<file path="src/rtl/lcd_field_fmt_if.sv">
// Field request channel into lcd_field_fmt: valid/ready request bus plus done pulse.
interface lcd_field_fmt_if #(
  parameter int unsigned VAL_W = 16,
  parameter int unsigned COL_W = 4,
  parameter int unsigned DIG_W = 3
) ();
  logic             req_valid;
  logic             req_ready;
  logic [VAL_W-1:0] req_value;
  logic             req_row;
  logic [COL_W-1:0] req_col;
  logic [DIG_W-1:0] req_digits;
  logic             req_dec;
  logic             done;

  modport master (
    output req_valid, req_value, req_row, req_col, req_digits, req_dec,
    input  req_ready, done
  );

  modport slave (
    input  req_valid, req_value, req_row, req_col, req_digits, req_dec,
    output req_ready, done
  );
endinterface

</file>
<file path="src/rtl/lcd_field_fmt.sv">
// Request-driven hex/decimal field formatter owning the two LCD row buffers.
// One character written per cycle; decimal requests first run a double-dabble
// conversion. Optional macro LCD_FIELD_LEADING_BLANK_EN blanks leading zeros
// in decimal fields.
module lcd_field_fmt #(
  parameter int unsigned VAL_W      = 16,
  parameter int unsigned MAX_DIGITS = 5,
  parameter int unsigned COLS       = 16,
  parameter logic [7:0]  FILL_CHAR  = 8'h3F
) (
  input  logic                clk,
  input  logic                reset_n,
  lcd_field_fmt_if.slave      bus,
  output logic [8*COLS-1:0]   row_A,
  output logic [8*COLS-1:0]   row_B
);

  localparam int unsigned COL_W = (COLS > 1) ? $clog2(COLS) : 1;
  localparam int unsigned DIG_W = $clog2(MAX_DIGITS + 1);
  localparam int unsigned BCD_W = 4 * MAX_DIGITS;
  localparam int unsigned CNT_W = $clog2(VAL_W + MAX_DIGITS + 1);
  localparam int unsigned CE_W  = $clog2(COLS + MAX_DIGITS);

  typedef enum logic [1:0] {IDLE, CONV, EMIT, FIN} state_e;

  state_e           state_q, state_d;
  logic             ready_q, ready_d;
  logic             done_q, done_d;
  logic [VAL_W-1:0] val_q, val_d;
  logic [BCD_W-1:0] bcd_q, bcd_d;
  logic             row_q, row_d;
  logic [COL_W-1:0] col_q, col_d;
  logic [DIG_W-1:0] dig_q, dig_d;
  logic [CNT_W-1:0] cnt_q, cnt_d;
  logic [7:0]       row_a_q [COLS];
  logic [7:0]       row_a_d [COLS];
  logic [7:0]       row_b_q [COLS];
  logic [7:0]       row_b_d [COLS];
`ifdef LCD_FIELD_LEADING_BLANK_EN
  logic             lead_q, lead_d;
`endif

  logic [DIG_W-1:0] req_dig;
  logic [DIG_W-1:0] dig_idx;
  logic [3:0]       nib;
  logic [7:0]       ch;
  logic [CE_W-1:0]  wcol;
  logic [BCD_W-1:0] bcd_t;

  // Clamp the requested width to the supported maximum.
  always_comb begin
    req_dig = bus.req_digits;
    if (bus.req_digits > DIG_W'(MAX_DIGITS)) req_dig = DIG_W'(MAX_DIGITS);
  end

  // Next-state, datapath and row-buffer update.
  always_comb begin
    state_d = state_q;
    val_d   = val_q;
    bcd_d   = bcd_q;
    row_d   = row_q;
    col_d   = col_q;
    dig_d   = dig_q;
    cnt_d   = cnt_q;
    row_a_d = row_a_q;
    row_b_d = row_b_q;
`ifdef LCD_FIELD_LEADING_BLANK_EN
    lead_d  = lead_q;
`endif
    dig_idx = DIG_W'(dig_q - DIG_W'(1) - DIG_W'(cnt_q));
    nib     = bcd_q[4*dig_idx +: 4];
    ch      = (nib < 4'd10) ? (8'h30 + 8'(nib)) : (8'h37 + 8'(nib));
    wcol    = CE_W'(col_q) + CE_W'(cnt_q);
    bcd_t   = bcd_q;

    case (state_q)
      IDLE: begin
        if (bus.req_valid && ready_q) begin
          val_d = bus.req_value;
          row_d = bus.req_row;
          col_d = bus.req_col;
          dig_d = req_dig;
          cnt_d = '0;
`ifdef LCD_FIELD_LEADING_BLANK_EN
          lead_d = bus.req_dec;
`endif
          if (bus.req_dec) bcd_d = '0;
          else             bcd_d = BCD_W'(bus.req_value);
          if (req_dig == '0)     state_d = FIN;
          else if (bus.req_dec)  state_d = CONV;
          else                   state_d = EMIT;
        end
      end
      CONV: begin
        for (int i = 0; i < int'(MAX_DIGITS); i++) begin
          if (bcd_t[4*i +: 4] >= 4'd5) bcd_t[4*i +: 4] = bcd_t[4*i +: 4] + 4'd3;
        end
        bcd_d = {bcd_t[BCD_W-2:0], val_q[VAL_W-1]};
        val_d = {val_q[VAL_W-2:0], 1'b0};
        cnt_d = cnt_q + CNT_W'(1);
        if (cnt_q == CNT_W'(VAL_W - 1)) begin
          cnt_d   = '0;
          state_d = EMIT;
        end
      end
      EMIT: begin
`ifdef LCD_FIELD_LEADING_BLANK_EN
        if (lead_q && (nib == 4'd0) && (dig_idx != '0)) ch = 8'h20;
        else                                             lead_d = 1'b0;
`endif
        if (wcol < CE_W'(COLS)) begin
          if (row_q) row_b_d[COL_W'(wcol)] = ch;
          else       row_a_d[COL_W'(wcol)] = ch;
        end
        cnt_d = cnt_q + CNT_W'(1);
        if (cnt_q == CNT_W'(dig_q) - CNT_W'(1)) state_d = FIN;
      end
      FIN:     state_d = IDLE;
      default: state_d = IDLE;
    endcase

    ready_d = (state_d == IDLE);
    done_d  = (state_d == FIN);
  end

  // State and datapath registers with synchronous reset.
  always_ff @(posedge clk) begin
    if (!reset_n) begin
      state_q <= IDLE;
      ready_q <= 1'b1;
      done_q  <= 1'b0;
      val_q   <= '0;
      bcd_q   <= '0;
      row_q   <= 1'b0;
      col_q   <= '0;
      dig_q   <= '0;
      cnt_q   <= '0;
      row_a_q <= '{default: FILL_CHAR};
      row_b_q <= '{default: FILL_CHAR};
`ifdef LCD_FIELD_LEADING_BLANK_EN
      lead_q  <= 1'b0;
`endif
    end else begin
      state_q <= state_d;
      ready_q <= ready_d;
      done_q  <= done_d;
      val_q   <= val_d;
      bcd_q   <= bcd_d;
      row_q   <= row_d;
      col_q   <= col_d;
      dig_q   <= dig_d;
      cnt_q   <= cnt_d;
      row_a_q <= row_a_d;
      row_b_q <= row_b_d;
`ifdef LCD_FIELD_LEADING_BLANK_EN
      lead_q  <= lead_d;
`endif
    end
  end

  assign bus.req_ready = ready_q;
  assign bus.done      = done_q;

  // Pack the cell registers onto the row outputs, column 0 leftmost.
  for (genvar c = 0; c < int'(COLS); c++) begin : g_pack
    assign row_A[8*(COLS-1-c) +: 8] = row_a_q[c];
    assign row_B[8*(COLS-1-c) +: 8] = row_b_q[c];
  end

endmodule

</file>
<file path="src/flat_wrapper.sv">
// flat-port wrapper written by rule: the top's interface ports become plain ports
module lcd_field_fmt_flat 
#(
  parameter int unsigned VAL_W      = 16,
  parameter int unsigned MAX_DIGITS = 5,
  parameter int unsigned COLS       = 16,
  parameter logic [7:0]  FILL_CHAR  = 8'h3F
)
  (clk, reset_n, row_A, row_B, bus_req_valid, bus_req_value, bus_req_row, bus_req_col, bus_req_digits, bus_req_dec, bus_req_ready, bus_done);
  lcd_field_fmt_if #(.VAL_W(VAL_W), .COL_W(4), .DIG_W(3)) bus_i ();
  input  logic clk;
  input  logic reset_n;
  output logic [8*COLS-1:0] row_A;
  output logic [8*COLS-1:0] row_B;
  input wire logic [$bits(bus_i.req_valid)-1:0] bus_req_valid;
  input wire logic [$bits(bus_i.req_value)-1:0] bus_req_value;
  input wire logic [$bits(bus_i.req_row)-1:0] bus_req_row;
  input wire logic [$bits(bus_i.req_col)-1:0] bus_req_col;
  input wire logic [$bits(bus_i.req_digits)-1:0] bus_req_digits;
  input wire logic [$bits(bus_i.req_dec)-1:0] bus_req_dec;
  output wire logic [$bits(bus_i.req_ready)-1:0] bus_req_ready;
  output wire logic [$bits(bus_i.done)-1:0] bus_done;
  assign bus_i.req_valid = bus_req_valid;
  assign bus_i.req_value = bus_req_value;
  assign bus_i.req_row = bus_req_row;
  assign bus_i.req_col = bus_req_col;
  assign bus_i.req_digits = bus_req_digits;
  assign bus_i.req_dec = bus_req_dec;
  assign bus_req_ready = bus_i.req_ready;
  assign bus_done = bus_i.done;
  lcd_field_fmt #(.VAL_W(VAL_W), .MAX_DIGITS(MAX_DIGITS), .COLS(COLS), .FILL_CHAR(FILL_CHAR)) u_core (.clk(clk), .reset_n(reset_n), .bus(bus_i), .row_A(row_A), .row_B(row_B));
endmodule
</file>
<file path="config.mk">
export PLATFORM = asap7
export DESIGN_NAME = lcd_field_fmt_flat
export DESIGN_NICKNAME = d
export VERILOG_FILES = /design/src/rtl/lcd_field_fmt_if.sv /design/src/rtl/lcd_field_fmt.sv /design/src/flat_wrapper.sv
export SDC_FILE = /design/constraint.sdc
export NUM_CORES = 1
export LEC_CHECK = 0
export BUFFER_PORTS_ARGS = -buffer_cell BUFx2_ASAP7_75t_R
export CAP_MARGIN = 20
export CORE_ASPECT_RATIO = 1.2
export CORE_MARGIN = 0.75
export CORE_UTILIZATION = 40
export CORNER = TC
export CTS_BUF_LIST = BUFx4_ASAP7_75t_R BUFx8_ASAP7_75t_R
export CTS_CLUSTER_DIAMETER = 20
export DETAILED_ROUTE_END_ITERATION = 8
export GPL_TIMING_DRIVEN = 1
export PLACE_DENSITY = 0.74
export SLEW_MARGIN = 0
export SYNTH_ARGS = -nofsm -noshare
export SYNTH_HDL_FRONTEND = slang
export SYNTH_SLANG_ARGS = --single-unit
</file>
<file path="constraint.sdc">
# times in ps, capacitances in fF
create_clock -name clk -period 800 [get_ports clk]
set_input_delay 240 -clock clk [delete_from_list [all_inputs] [get_ports clk]]
set_output_delay 240 -clock clk [all_outputs]
set_load 1 [all_outputs]
</file>
<file path="asap7_excerpts/config.mk">
# Excerpt of asap7/config.mk
# A value set with ?= is a default, which the design's own settings replace.
export DONT_USE_CELLS          = *x1p*_ASAP7* *xp*_ASAP7*
export DONT_USE_CELLS          += SDF* ICG*
export MIN_ROUTING_LAYER       ?= M2
export MIN_CLK_ROUTING_LAYER   ?= M4
export MAX_ROUTING_LAYER       ?= M7
</file>
<file path="asap7_excerpts/tech.lef">
# Excerpt of asap7/lef/asap7_tech_1x_201209.lef
LAYER M2
  TYPE ROUTING ;
  DIRECTION HORIZONTAL ;
  WIDTH 0.018 ;
  PITCH 0.045 0.036 ;
END M2
LAYER M3
  TYPE ROUTING ;
  DIRECTION VERTICAL ;
  PITCH 0.036 ;
  WIDTH 0.018 ;
END M3
LAYER M4
  TYPE ROUTING ;
  DIRECTION HORIZONTAL ;
  PITCH 0.048 ;
  WIDTH 0.024 ;
END M4
LAYER M5
  TYPE ROUTING ;
  DIRECTION VERTICAL ;
  PITCH 0.048 ;
  WIDTH 0.024 ;
END M5
LAYER M6
  TYPE ROUTING ;
  DIRECTION HORIZONTAL ;
  PITCH 0.064 ;
  WIDTH 0.032 ;
END M6
LAYER M7
  TYPE ROUTING ;
  DIRECTION VERTICAL ;
  PITCH 0.064 ;
  WIDTH 0.032 ;
  TYPE ROUTING ;
  DIRECTION VERTICAL ;
END M7
# Excerpt of asap7/lef/asap7sc7p5t_28_R_1x_220121a.lef
SITE asap7sc7p5t
  CLASS CORE ;
  SIZE 0.054 BY 0.270 ;
END asap7sc7p5t
</file>
<file path="asap7_excerpts/setRC.tcl">
# Excerpt of asap7/setRC.tcl
# Resistance in kohm and capacitance in fF, per um of wire. Final timing uses extracted values instead.
set_layer_rc -layer M2 -resistance 4.62311E-02 -capacitance 1.84542E-01
set_layer_rc -layer M3 -resistance 3.63251E-02 -capacitance 1.53955E-01
set_layer_rc -layer M4 -resistance 2.03083E-02 -capacitance 1.89434E-01
set_layer_rc -layer M5 -resistance 1.93005E-02 -capacitance 1.71593E-01
set_layer_rc -layer M6 -resistance 1.18619E-02 -capacitance 1.76146E-01
set_layer_rc -layer M7 -resistance 1.25311E-02 -capacitance 1.47030E-01
set_wire_rc -signal -resistance 3.23151E-02 -capacitance 1.73323E-01
set_wire_rc -clock -resistance 5.13971E-02 -capacitance 1.44549E-01
</file>
<file path="asap7_excerpts/cells.lib">
/* An excerpt, not the whole library; the values are those that the flow read. It holds, for a
   selection of cell families, the type with the most total area after synthesis. Some cells of the
   worst setup path after synthesis are included. Delay tables are given for some arcs of that path.
   Where several tables fit an arc's edges, the slowest sets its delay; tables that set no delay on
   this path are left out. Units and nominal conditions, the same in each file, are given once.
   Everything else is left out. */
/* asap7/lib/NLDM/asap7sc7p5t_INVBUF_RVT_TT_nldm_220122.lib.gz */
library (asap7sc7p5t_INVBUF_RVT_TT_nldm_211120) {
  delay_model : table_lookup;
  capacitive_load_unit (1,ff);
  leakage_power_unit : "1pW";
  time_unit : "1ps";
  voltage_unit : "1V";
  nom_temperature : 25;
  nom_voltage : 0.7;
  operating_conditions (PVT_0P7V_25C) {
    process : 1;
    temperature : 25;
    voltage : 0.7;
  }
  cell (BUFx2_ASAP7_75t_R) {
    area : 0.0729;
    leakage_power () {
      value : 136.426;
    }
    pin (Y) {
      direction : output;
      function : "A";
    }
    pin (A) {
      direction : input;
      capacitance : 0.534279;
    }
  }
}
/* asap7/lib/NLDM/asap7sc7p5t_OA_RVT_TT_nldm_211120.lib.gz */
library (asap7sc7p5t_OA_RVT_TT_nldm_211120) {
  lu_table_template (delay_template_7x7_x1) {
    variable_1 : input_net_transition;
    variable_2 : total_output_net_capacitance;
  }
  cell (OA21x2_ASAP7_75t_R) {
    area : 0.10206;
    pin (Y) {
      direction : output;
      function : "(A1 * B) + (A2 * B)";
      timing () {
        related_pin : "B";
        timing_sense : positive_unate;
        timing_type : combinational;
        when : "(A1 * !A2)";
        cell_rise (delay_template_7x7_x1) {
          index_1 ("5, 10, 20, 40, 80, 160, 320");
          index_2 ("1.44, 2.88, 5.76, 11.52, 23.04, 46.08, 92.16");
          values ( \
            "21.7928, 25.4705, 31.8497, 43.6419, 66.6094, 112.272, 203.448", \
            "22.9436, 26.6196, 33.0126, 44.8115, 67.7867, 113.45, 204.626", \
            "25.2324, 28.9025, 35.2839, 47.0827, 70.0692, 115.737, 206.917", \
            "29.2952, 33.0099, 39.4472, 51.2875, 74.2873, 119.955, 211.137", \
            "35.3927, 39.2085, 45.718, 57.6294, 80.7269, 126.425, 217.599", \
            "43.9124, 47.909, 54.5765, 66.5786, 89.7647, 135.739, 226.766", \
            "55.1543, 59.5648, 66.5564, 78.8002, 101.9, 147.681, 239.123" \
          );
        }
      }
    }
    pin (A1) {
      direction : input;
      capacitance : 0.554684;
    }
    pin (A2) {
      direction : input;
      capacitance : 0.584891;
    }
    pin (B) {
      direction : input;
      capacitance : 0.572654;
    }
  }
  cell (OAI21x1_ASAP7_75t_R) {
    area : 0.11664;
    leakage_power () {
      value : 140.085;
    }
    pin (Y) {
      direction : output;
      function : "(!A1 * !A2) + (!B)";
    }
    pin (A1) {
      direction : input;
      capacitance : 1.1124;
    }
    pin (A2) {
      direction : input;
      capacitance : 0.952497;
    }
    pin (B) {
      direction : input;
      capacitance : 1.25069;
    }
  }
}
/* asap7/lib/NLDM/asap7sc7p5t_SEQ_RVT_TT_nldm_220123.lib */
library (asap7sc7p5t_SEQ_RVT_TT_nldm_220123) {
  cell (DFFHQNx1_ASAP7_75t_R) {
    area : 0.2916;
    leakage_power () {
      value : 229.737;
    }
    pin (QN) {
      direction : output;
      function : "IQN";
    }
    pin (CLK) {
      direction : input;
      capacitance : 0.474736;
    }
    pin (D) {
      direction : input;
      capacitance : 0.558822;
    }
    ff (IQN,IQNN) {
      clocked_on : "CLK";
      next_state : "!D";
    }
  }
}
/* asap7/lib/NLDM/asap7sc7p5t_SIMPLE_RVT_TT_nldm_211120.lib.gz */
library (asap7sc7p5t_SIMPLE_RVT_TT_nldm_211120) {
  lu_table_template (delay_template_7x7_x1) {
    variable_1 : input_net_transition;
    variable_2 : total_output_net_capacitance;
  }
  cell (AND2x2_ASAP7_75t_R) {
    area : 0.08748;
    pin (Y) {
      direction : output;
      function : "(A * B)";
      timing () {
        related_pin : "B";
        timing_sense : positive_unate;
        timing_type : combinational;
        cell_rise (delay_template_7x7_x1) {
          index_1 ("5, 10, 20, 40, 80, 160, 320");
          index_2 ("1.44, 2.88, 5.76, 11.52, 23.04, 46.08, 92.16");
          values ( \
            "19.3874, 22.9997, 29.2926, 41.028, 63.9819, 109.645, 200.823", \
            "21.042, 24.6474, 30.9179, 42.684, 65.5665, 111.298, 202.421", \
            "24.0901, 27.6689, 33.958, 45.7099, 68.6626, 114.338, 205.529", \
            "29.1856, 32.8519, 39.2134, 50.9233, 73.883, 119.549, 210.757", \
            "35.9253, 39.6315, 46.0417, 57.8838, 80.9535, 126.654, 217.862", \
            "44.7857, 48.6958, 55.1477, 66.9493, 90.0904, 136.087, 227.247", \
            "55.5272, 59.9823, 66.7524, 78.5316, 101.355, 147.208, 238.648" \
          );
        }
      }
    }
    pin (A) {
      direction : input;
      capacitance : 0.483326;
    }
    pin (B) {
      direction : input;
      capacitance : 0.526322;
    }
  }
}
</file>
Word level (Yosys, flattened, before mapping)

Cells that the tools add are included.

Register bits after elaboration: 309
Output and inout port bits: 258

Add/sub/neg operators: 12
$lt $le $gt $ge: 10
Equality and inequality tests: 7
Shift-type cells: 1
Muxes and demuxes: 25
Bitwise gates (word level): 2
Reductions and logical operators: 12

Operator list:

| operator                                                                            | count |
|---|---|
| 128-bit bitwise mux                                                                 | 2 |
| 20-bit case mux with 2 select lines                                                 | 1 |
| 8-bit demux with 4-bit select                                                       | 1 |
| 16-bit two-way mux                                                                  | 2 |
| 16-bit case mux with 2 select lines                                                 | 1 |
| 4-bit by 3-bit greater-or-equal comparator with 1-bit output, second input constant | 5 |
| 20-bit two-way mux                                                                  | 1 |
| 20-bit by 6-bit indexed part select with 4-bit output                               | 1 |
| 4-bit by 2-bit adder with 4-bit output, second input constant                       | 4 |
| 4-bit two-way mux                                                                   | 4 |
| 8-bit two-way mux                                                                   | 2 |
| 5-bit case mux with 3 select lines                                                  | 1 |
| 6-bit by 4-bit adder with 7-bit output, first input constant                        | 2 |
| 2-bit two-way mux                                                                   | 5 |
| 5-bit two-way mux                                                                   | 2 |
| 2-bit case mux with 4 select lines                                                  | 1 |
| 2-bit equality test, second input constant                                          | 3 |
| 3-bit two-way mux                                                                   | 2 |
| 2-bit AND reduction                                                                 | 3 |
| 3-bit AND reduction                                                                 | 2 |
| 4-bit by 5-bit adder with 5-bit output                                              | 1 |
| 5-bit by 1-bit adder with 5-bit output, second input constant                       | 1 |
| 5-bit by 4-bit equality test with 1-bit output, second input constant               | 1 |
| 5-bit equality test                                                                 | 1 |
| other kinds (18)                                                                    | 20 |

Longest topological paths before layout

Depth in word-level cells: 7
Depth in mapped cells: 12
Gate-level depth less buffers: 10

Worst setup path before layout

No wires, ideal clock.

Kind: flip-flop to flip-flop
Start point: register u_core.cnt_q[0]
End point: register u_core.row_a_q (netlist bit u_core.row_A[104])
Library setup time: 18.4 ps
Arrival time: 482.1 ps
Slack: 299.5 ps
Cell stages (with the launch flop): 13
Cell sequence: DFFHQNx1 BUFx2 AND2x2 FAx1 BUFx2 INVx1 AND3x1 OR5x1 NAND2x1 OA21x2 XNOR2x1 BUFx6f AO21x2

Longest elaborated chain between the ends: 7
Elaborated cells between the ends (all ways): 16
Classes of those cells: add/sub (4); order compare (4); shift (1); mux (4); bitwise (1); reduce/logical (2)

Ends and longest elaborated chain:

| item                                                                           | RTL line             | text |
|---|---|---|
| start: declaration                                                             | lcd_field_fmt.sv:34  | `logic [CNT_W-1:0] cnt_q, cnt_d;` |
| start signal: assignment                                                       | lcd_field_fmt.sv:152 | `cnt_q <= cnt_d;` |
| branches (longest 7 deep; another with 6-bit by 4-bit adder with 7-bit output) | --                   |  |
| end signal: assignment                                                         | lcd_field_fmt.sv:153 | `row_a_q <= row_a_d;` |
| end: declaration                                                               | lcd_field_fmt.sv:35  | `logic [7:0] row_a_q [COLS];` |

Several ways; the timed one is not identified.
A chain may end at the register's enable or synchronous reset.

Worst setup path after layout

Start point: register u_core.cnt_q[0]
End point: register u_core.row_b_q (netlist bit u_core.row_B[24])

Longest elaborated chain between the ends: 7
Elaborated cells between the ends (all ways): 16
Classes of those cells: add/sub (4); order compare (4); shift (1); mux (4); bitwise (1); reduce/logical (2)

Ends and longest elaborated chain:

| item                                                                           | RTL line             | text |
|---|---|---|
| branches (longest 7 deep; another with 6-bit by 4-bit adder with 7-bit output) | --                   |  |
| end signal: assignment                                                         | lcd_field_fmt.sv:154 | `row_b_q <= row_b_d;` |
| end: declaration                                                               | lcd_field_fmt.sv:37  | `logic [7:0] row_b_q [COLS];` |

Several ways; the timed one is not identified.

Use of the excerpt's cells after synthesis

Instances and area:

| cell type        | count | area of all instances (µm²) |
|---|---|---|
| DFFHQNx1         | 245   | 71.442 |
| OAI21x1          | 134   | 15.630 |
| BUFx2            | 153   | 11.154 |
| AND2x2           | 79    | 6.911 |
| OA21x2           | 43    | 4.389 |
| other types (30) | 753   | 62.723 |
| total            | 1407  | 172.248 |

Cell delays on the worst setup path before layout

No wires, ideal clock.

Kind: flip-flop to flip-flop
Clock arrival at the launching flip-flop: 0.0 ps

Arc by arc:

| cell type | pins      | edges        | slew at the input (ps) | output load (fF) | cell delay (ps) | output arrival (ps) |
|---|---|---|---|---|---|---|
| DFFHQNx1  | CLK to QN | rise to rise | 0.0                    | 2.45             | 55.6            | 55.6 |
| BUFx2     | A to Y    | rise to rise | 33.4                   | 7.11             | 38.0            | 93.6 |
| AND2x2    | B to Y    | rise to rise | 35.0                   | 1.49             | 28.0            | 121.6 |
| FAx1      | CI to SN  | rise to rise | 12.7                   | 3.50             | 86.1            | 207.7 |
| BUFx2     | A to Y    | rise to rise | 107.0                  | 5.97             | 48.4            | 256.1 |
| INVx1     | A to Y    | rise to fall | 31.9                   | 2.16             | 19.1            | 275.2 |
| AND3x1    | B to Y    | fall to fall | 21.6                   | 0.51             | 19.4            | 294.6 |
| OR5x1     | E to Y    | fall to fall | 7.7                    | 1.47             | 50.7            | 345.3 |
| NAND2x1   | A to Y    | fall to rise | 21.9                   | 2.11             | 22.1            | 367.4 |
| OA21x2    | B to Y    | rise to rise | 27.3                   | 4.07             | 33.0            | 400.5 |
| XNOR2x1   | B to Y    | rise to rise | 23.5                   | 4.73             | 33.1            | 433.6 |
| BUFx6f    | A to Y    | rise to rise | 48.1                   | 5.56             | 28.4            | 462.0 |
| AO21x2    | A1 to Y   | rise to rise | 13.7                   | 0.56             | 20.0            | 482.1 |

Arrival time: 482.1 ps
Required time: 781.6 ps
Slack: 299.5 ps

==> results.py <==
metrics = {
    "cells_and_area": {
        "finalNonFillerCells": 1745,
        "area_growth_pct": 11.7,
        "drive_gt1_share_pct": 34.0,
        "multi_input_area_um2": 78.0,
        "nFillCells": 2041,
        "fin_nets": 1592,
        "regArea_um2": 71.4,
        "final_area_um2": 192,
        "antenna_cells": 0,
    },
    "floorplanning": {
        "io_pins": 286,
        "initial_core_util_pct": 40.7,
        "fp.dieH_um": 24.2,
        "fp.dieW_um": 20.4,
        "fp.dieArea_um2": 495,
        "core_area_um2": 424,
        "rows": 83,
    },
    "grt": {
        "grt_usage_pct": 8.68,
        "grt.overflow.total": 0,
        "grt_pass1_vias": 11300,
        "grt_max_degree": 75,
        "grt_pass1_wl_um": 5680,
    },
    "power": {
        "p_switching_uw": 247,
        "p_comb_share_pct": 18.8,
        "pwr-share-clk_pct": 34.3,
        "p_per_area_mw_per_mm2": 4510,
        "leakagePower_uw": 0.192,
        "seqPwrFrac_pct": 46.9,
        "intPower_uw": 621,
        "switching_share_pct": 28.4,
        "worst_ir_drop_vdd_v": 0.00154,
    },
    "clock_tree": {
        "cts_buffer_depth": 3,
        "cts_setup_buffers": 0,
        "cts_resized": 0,
        "root_buffer": "BUFx8",
        "htreeDepth": 1,
        "clk_latency_ps": 87,
        "cts_tree": "done",
        "clk_pin_slew_worst_paths_ps": 16,
        "hold_buffers": 0,
        "clock-sinks": 245,
        "numCtsBuffers": 29,
    },
    "worst_setup_path": {
        "critical_path.endpoint_type": "flip-flop",
        "crit_type": "flip-flop to flip-flop",
        "slowest_delay_ps": 203,
        "path_cells": "AND2x2, FAx1, INVx1, AND3x1, OR5x1, NAND2x1, OA21x2, XNOR2x1, BUFx3, AO21x2",
        "r2r_end": "u_core.row_B[24]",
        "ff2ff_setup_slack_ps": 56,
        "regToRegStartpoint": "u_core.cnt_q[0]",
        "cp.arrival_ps": 822,
        "cpLargestDelayFamily": "adder cells",
        "r2r_cells": 10,
        "critPathBufInv": 2,
        "cp_max_fo": 33,
        "crit_required_ps": 878,
        "slowest_stage": "FAx1",
        "cp-start-kind": "flip-flop",
    },
    "hold_path": {
        "hold_end": "u_core.bcd_q[0]",
        "worstHoldStart": "u_core.val_q[15]",
        "hold_path_class": "flip-flop to flip-flop",
        "hold_depth": 1,
    },
    "yosys": {
        "async_reset_ff_share_pct": 0,
        "seq_area_frac_synth_pct": 41.5,
        "synth.distinct_cells": 35,
        "syn_avg_cell_area_um2": 0.122,
        "syn-instance-count": 1407,
        "ys_ff_latch": 245,
        "synthFlopType": "DFFHQNx1",
        "ys_warn_count": 1,
        "synth_area_um2": 172,
    },
    "timing": {
        "final-max-slew-violation-count": 0,
        "finalClockSkew_ps": 7.14,
        "hold_violations": 0,
        "max_freq_ghz": 1.34,
        "setup_viol": 0,
        "fin_crit_sh_pct": 93.0,
        "tightest_slew_ps": 308,
        "relSlewSlack_pct": 3.68,
        "setup_slack_ps": 55.8,
        "rsz0062_at_grt": "false",
        "min_period_ps": 744,
        "finalSetupTns_ps": 0,
    },
    "outcome": {
        "status": "finished clean",
    },
    "place": {
        "place_area_um2": 185,
        "dp_cells": 1696,
        "dp_slack_ps": 57.0,
        "gp_congestion": 0.548,
        "dp_hpwl_um": 2600,
        "portBuffers": 253,
    },
    "detailed_routing": {
        "routedWlPerCell_um": 2.10,
        "vias_per_cell": 6.85,
        "initialDrtViolationCount": 251,
        "postRouteAntennaNets": 0,
        "drc_errors": 0,
        "vias": 11900,
        "drt-pass1-iter-count": 3,
        "finalWirelength_um": 3660,
    },
    "flow_run": {
        "maxCapViolations": 0,
    },
}
## layer usage
metal	part of all wire (%)	global-route usage (%)	routed length, um	vias up
M3	48	17.9	1770	694
M1	-	-	-	4734
M5	4.0	2.26	145	0
M2	38	20.0	1380	6342
M4	9.9	2.05	361	176
M6	0	0	0	0
M7	0	0	0	-
## Yosys cell counts (all sizes together), types with 7 or more instances
library cell | instances | area (um2)
AND2 | 79 | 6.91
AND3 | 29 | 2.54
AND4 | 36 | 3.67
AO21 | 137 | 12.4
AOI21 | 7 | 0.816
AOI211 | 18 | 3.15
BUF | 165 | 12.5
DFFHQN | 245 | 71.4
INV | 235 | 10.3
NAND2 | 39 | 3.41
NOR2 | 101 | 8.84
OA21 | 43 | 4.39
OA211 | 48 | 5.60
OAI21 | 134 | 15.6
OR2 | 9 | 0.787
OR3 | 42 | 3.67
XNOR2 | 13 | 2.13
XOR2 | 7 | 1.14
## stage by stage
step                hold WS (ps)  utilization (%)  total power (uW)
floorplan                   55.4                -               567
global placement            56.9             43.7               580
detailed placement          57.1             43.7               582
CTS                         54.3             45.4               872
global route                56.7             45.4               893
finish                      55.1             45.4               868
## power by group through the flow
stage                     Combinational (uW)  Sequential (uW)  Clock (uW)
after floorplan                          153              414           0
after CTS                                164              407         301
after global placement                   162              418           0
final                                    163              407         298
after global routing                     172              407         314
after detailed placement                 163              418           0
## flip-flops by register name, summed over array words and instances (netlist names)
| signal | flops |
|---|---|
| u_core.row_A | 96 |
| u_core.row_q | 1 |
| u_core.dig_q | 3 |
| u_core.cnt_q | 5 |
| u_core.bus.done | 1 |
| u_core.bus.req_ready | 1 |
| u_core.row_B | 96 |
| u_core.bcd_q | 20 |
| u_core.val_q | 16 |
| u_core.col_q | 4 |
| u_core.state_q | 2 |
## worst register-to-register path: cells and delay by family, from the launching register on
family	cells	stage delay, ps
AOI/OAI and AO/OA	2	120
xor gates and xnor gates	1	62
adders and majority gates	1	203
buffers and inverters	2	111
DFF	1	93
and+or+nand+nor	4	146
## cell families (layout without fill, tap and decap cells)
family | after synthesis | count (layout) | share of synthesized area, %
AND/OR/NAND/NOR | 340 | 340 | 17.7
AO/OA/AOI/OAI | 396 | 396 | 25.2
XOR/XNOR | 20 | 20 | 1.90
buffers and inverters | 400 | 541 | 13.2
flip-flops | 245 | 245 | 41.5
adder cells (fa/ha/maj) | 5 | 5 | 0.508
other | 1 | 32 | 0.0254
## worst max-delay path by stage
stage,from,endpoint,cells after the start
finish,u_core.cnt_q[0],u_core.row_B[24],10
global route,u_core.cnt_q[0],u_core.row_A[88],10
CTS,u_core.cnt_q[0],u_core.row_A[40],10
detailed placement,u_core.cnt_q[0],u_core.row_A[80],10
global placement,u_core.cnt_q[0],u_core.row_A[88],10
floorplan,u_core.cnt_q[0],u_core.row_A[104],12
## area by class of cell
type                       instances  area share, %
multi-input combinational        761           40.5
sequential                       245           37.1
timing repair buffer             257           9.85
inverter                         235           5.35
clock buffer                      42           3.59
tap                              166           2.52
tie                               32          0.728
clock inverter                     7          0.265
## cells in the final DEF (no fill, tap or decap), drive strengths merged
cell      n
BUF     299
DFFHQN  245
INV     242
AO21    137
OAI21   134
NOR2    101
AND2     79
OA211    48
OA21     43
OR3      42
NAND2    39
AND4     36
TIELO    32
AND3     29
AOI211   18
XNOR2    13
OR2       9
AOI21     7
XOR2      7
AO221     4
FA        3
MAJ       2
OR5       2
AO32      2
NAND3     1
AO211     1
AO22      1
OAI22     1
NOR3      1
OR4       1
Power figures use the tool's default switching activity.
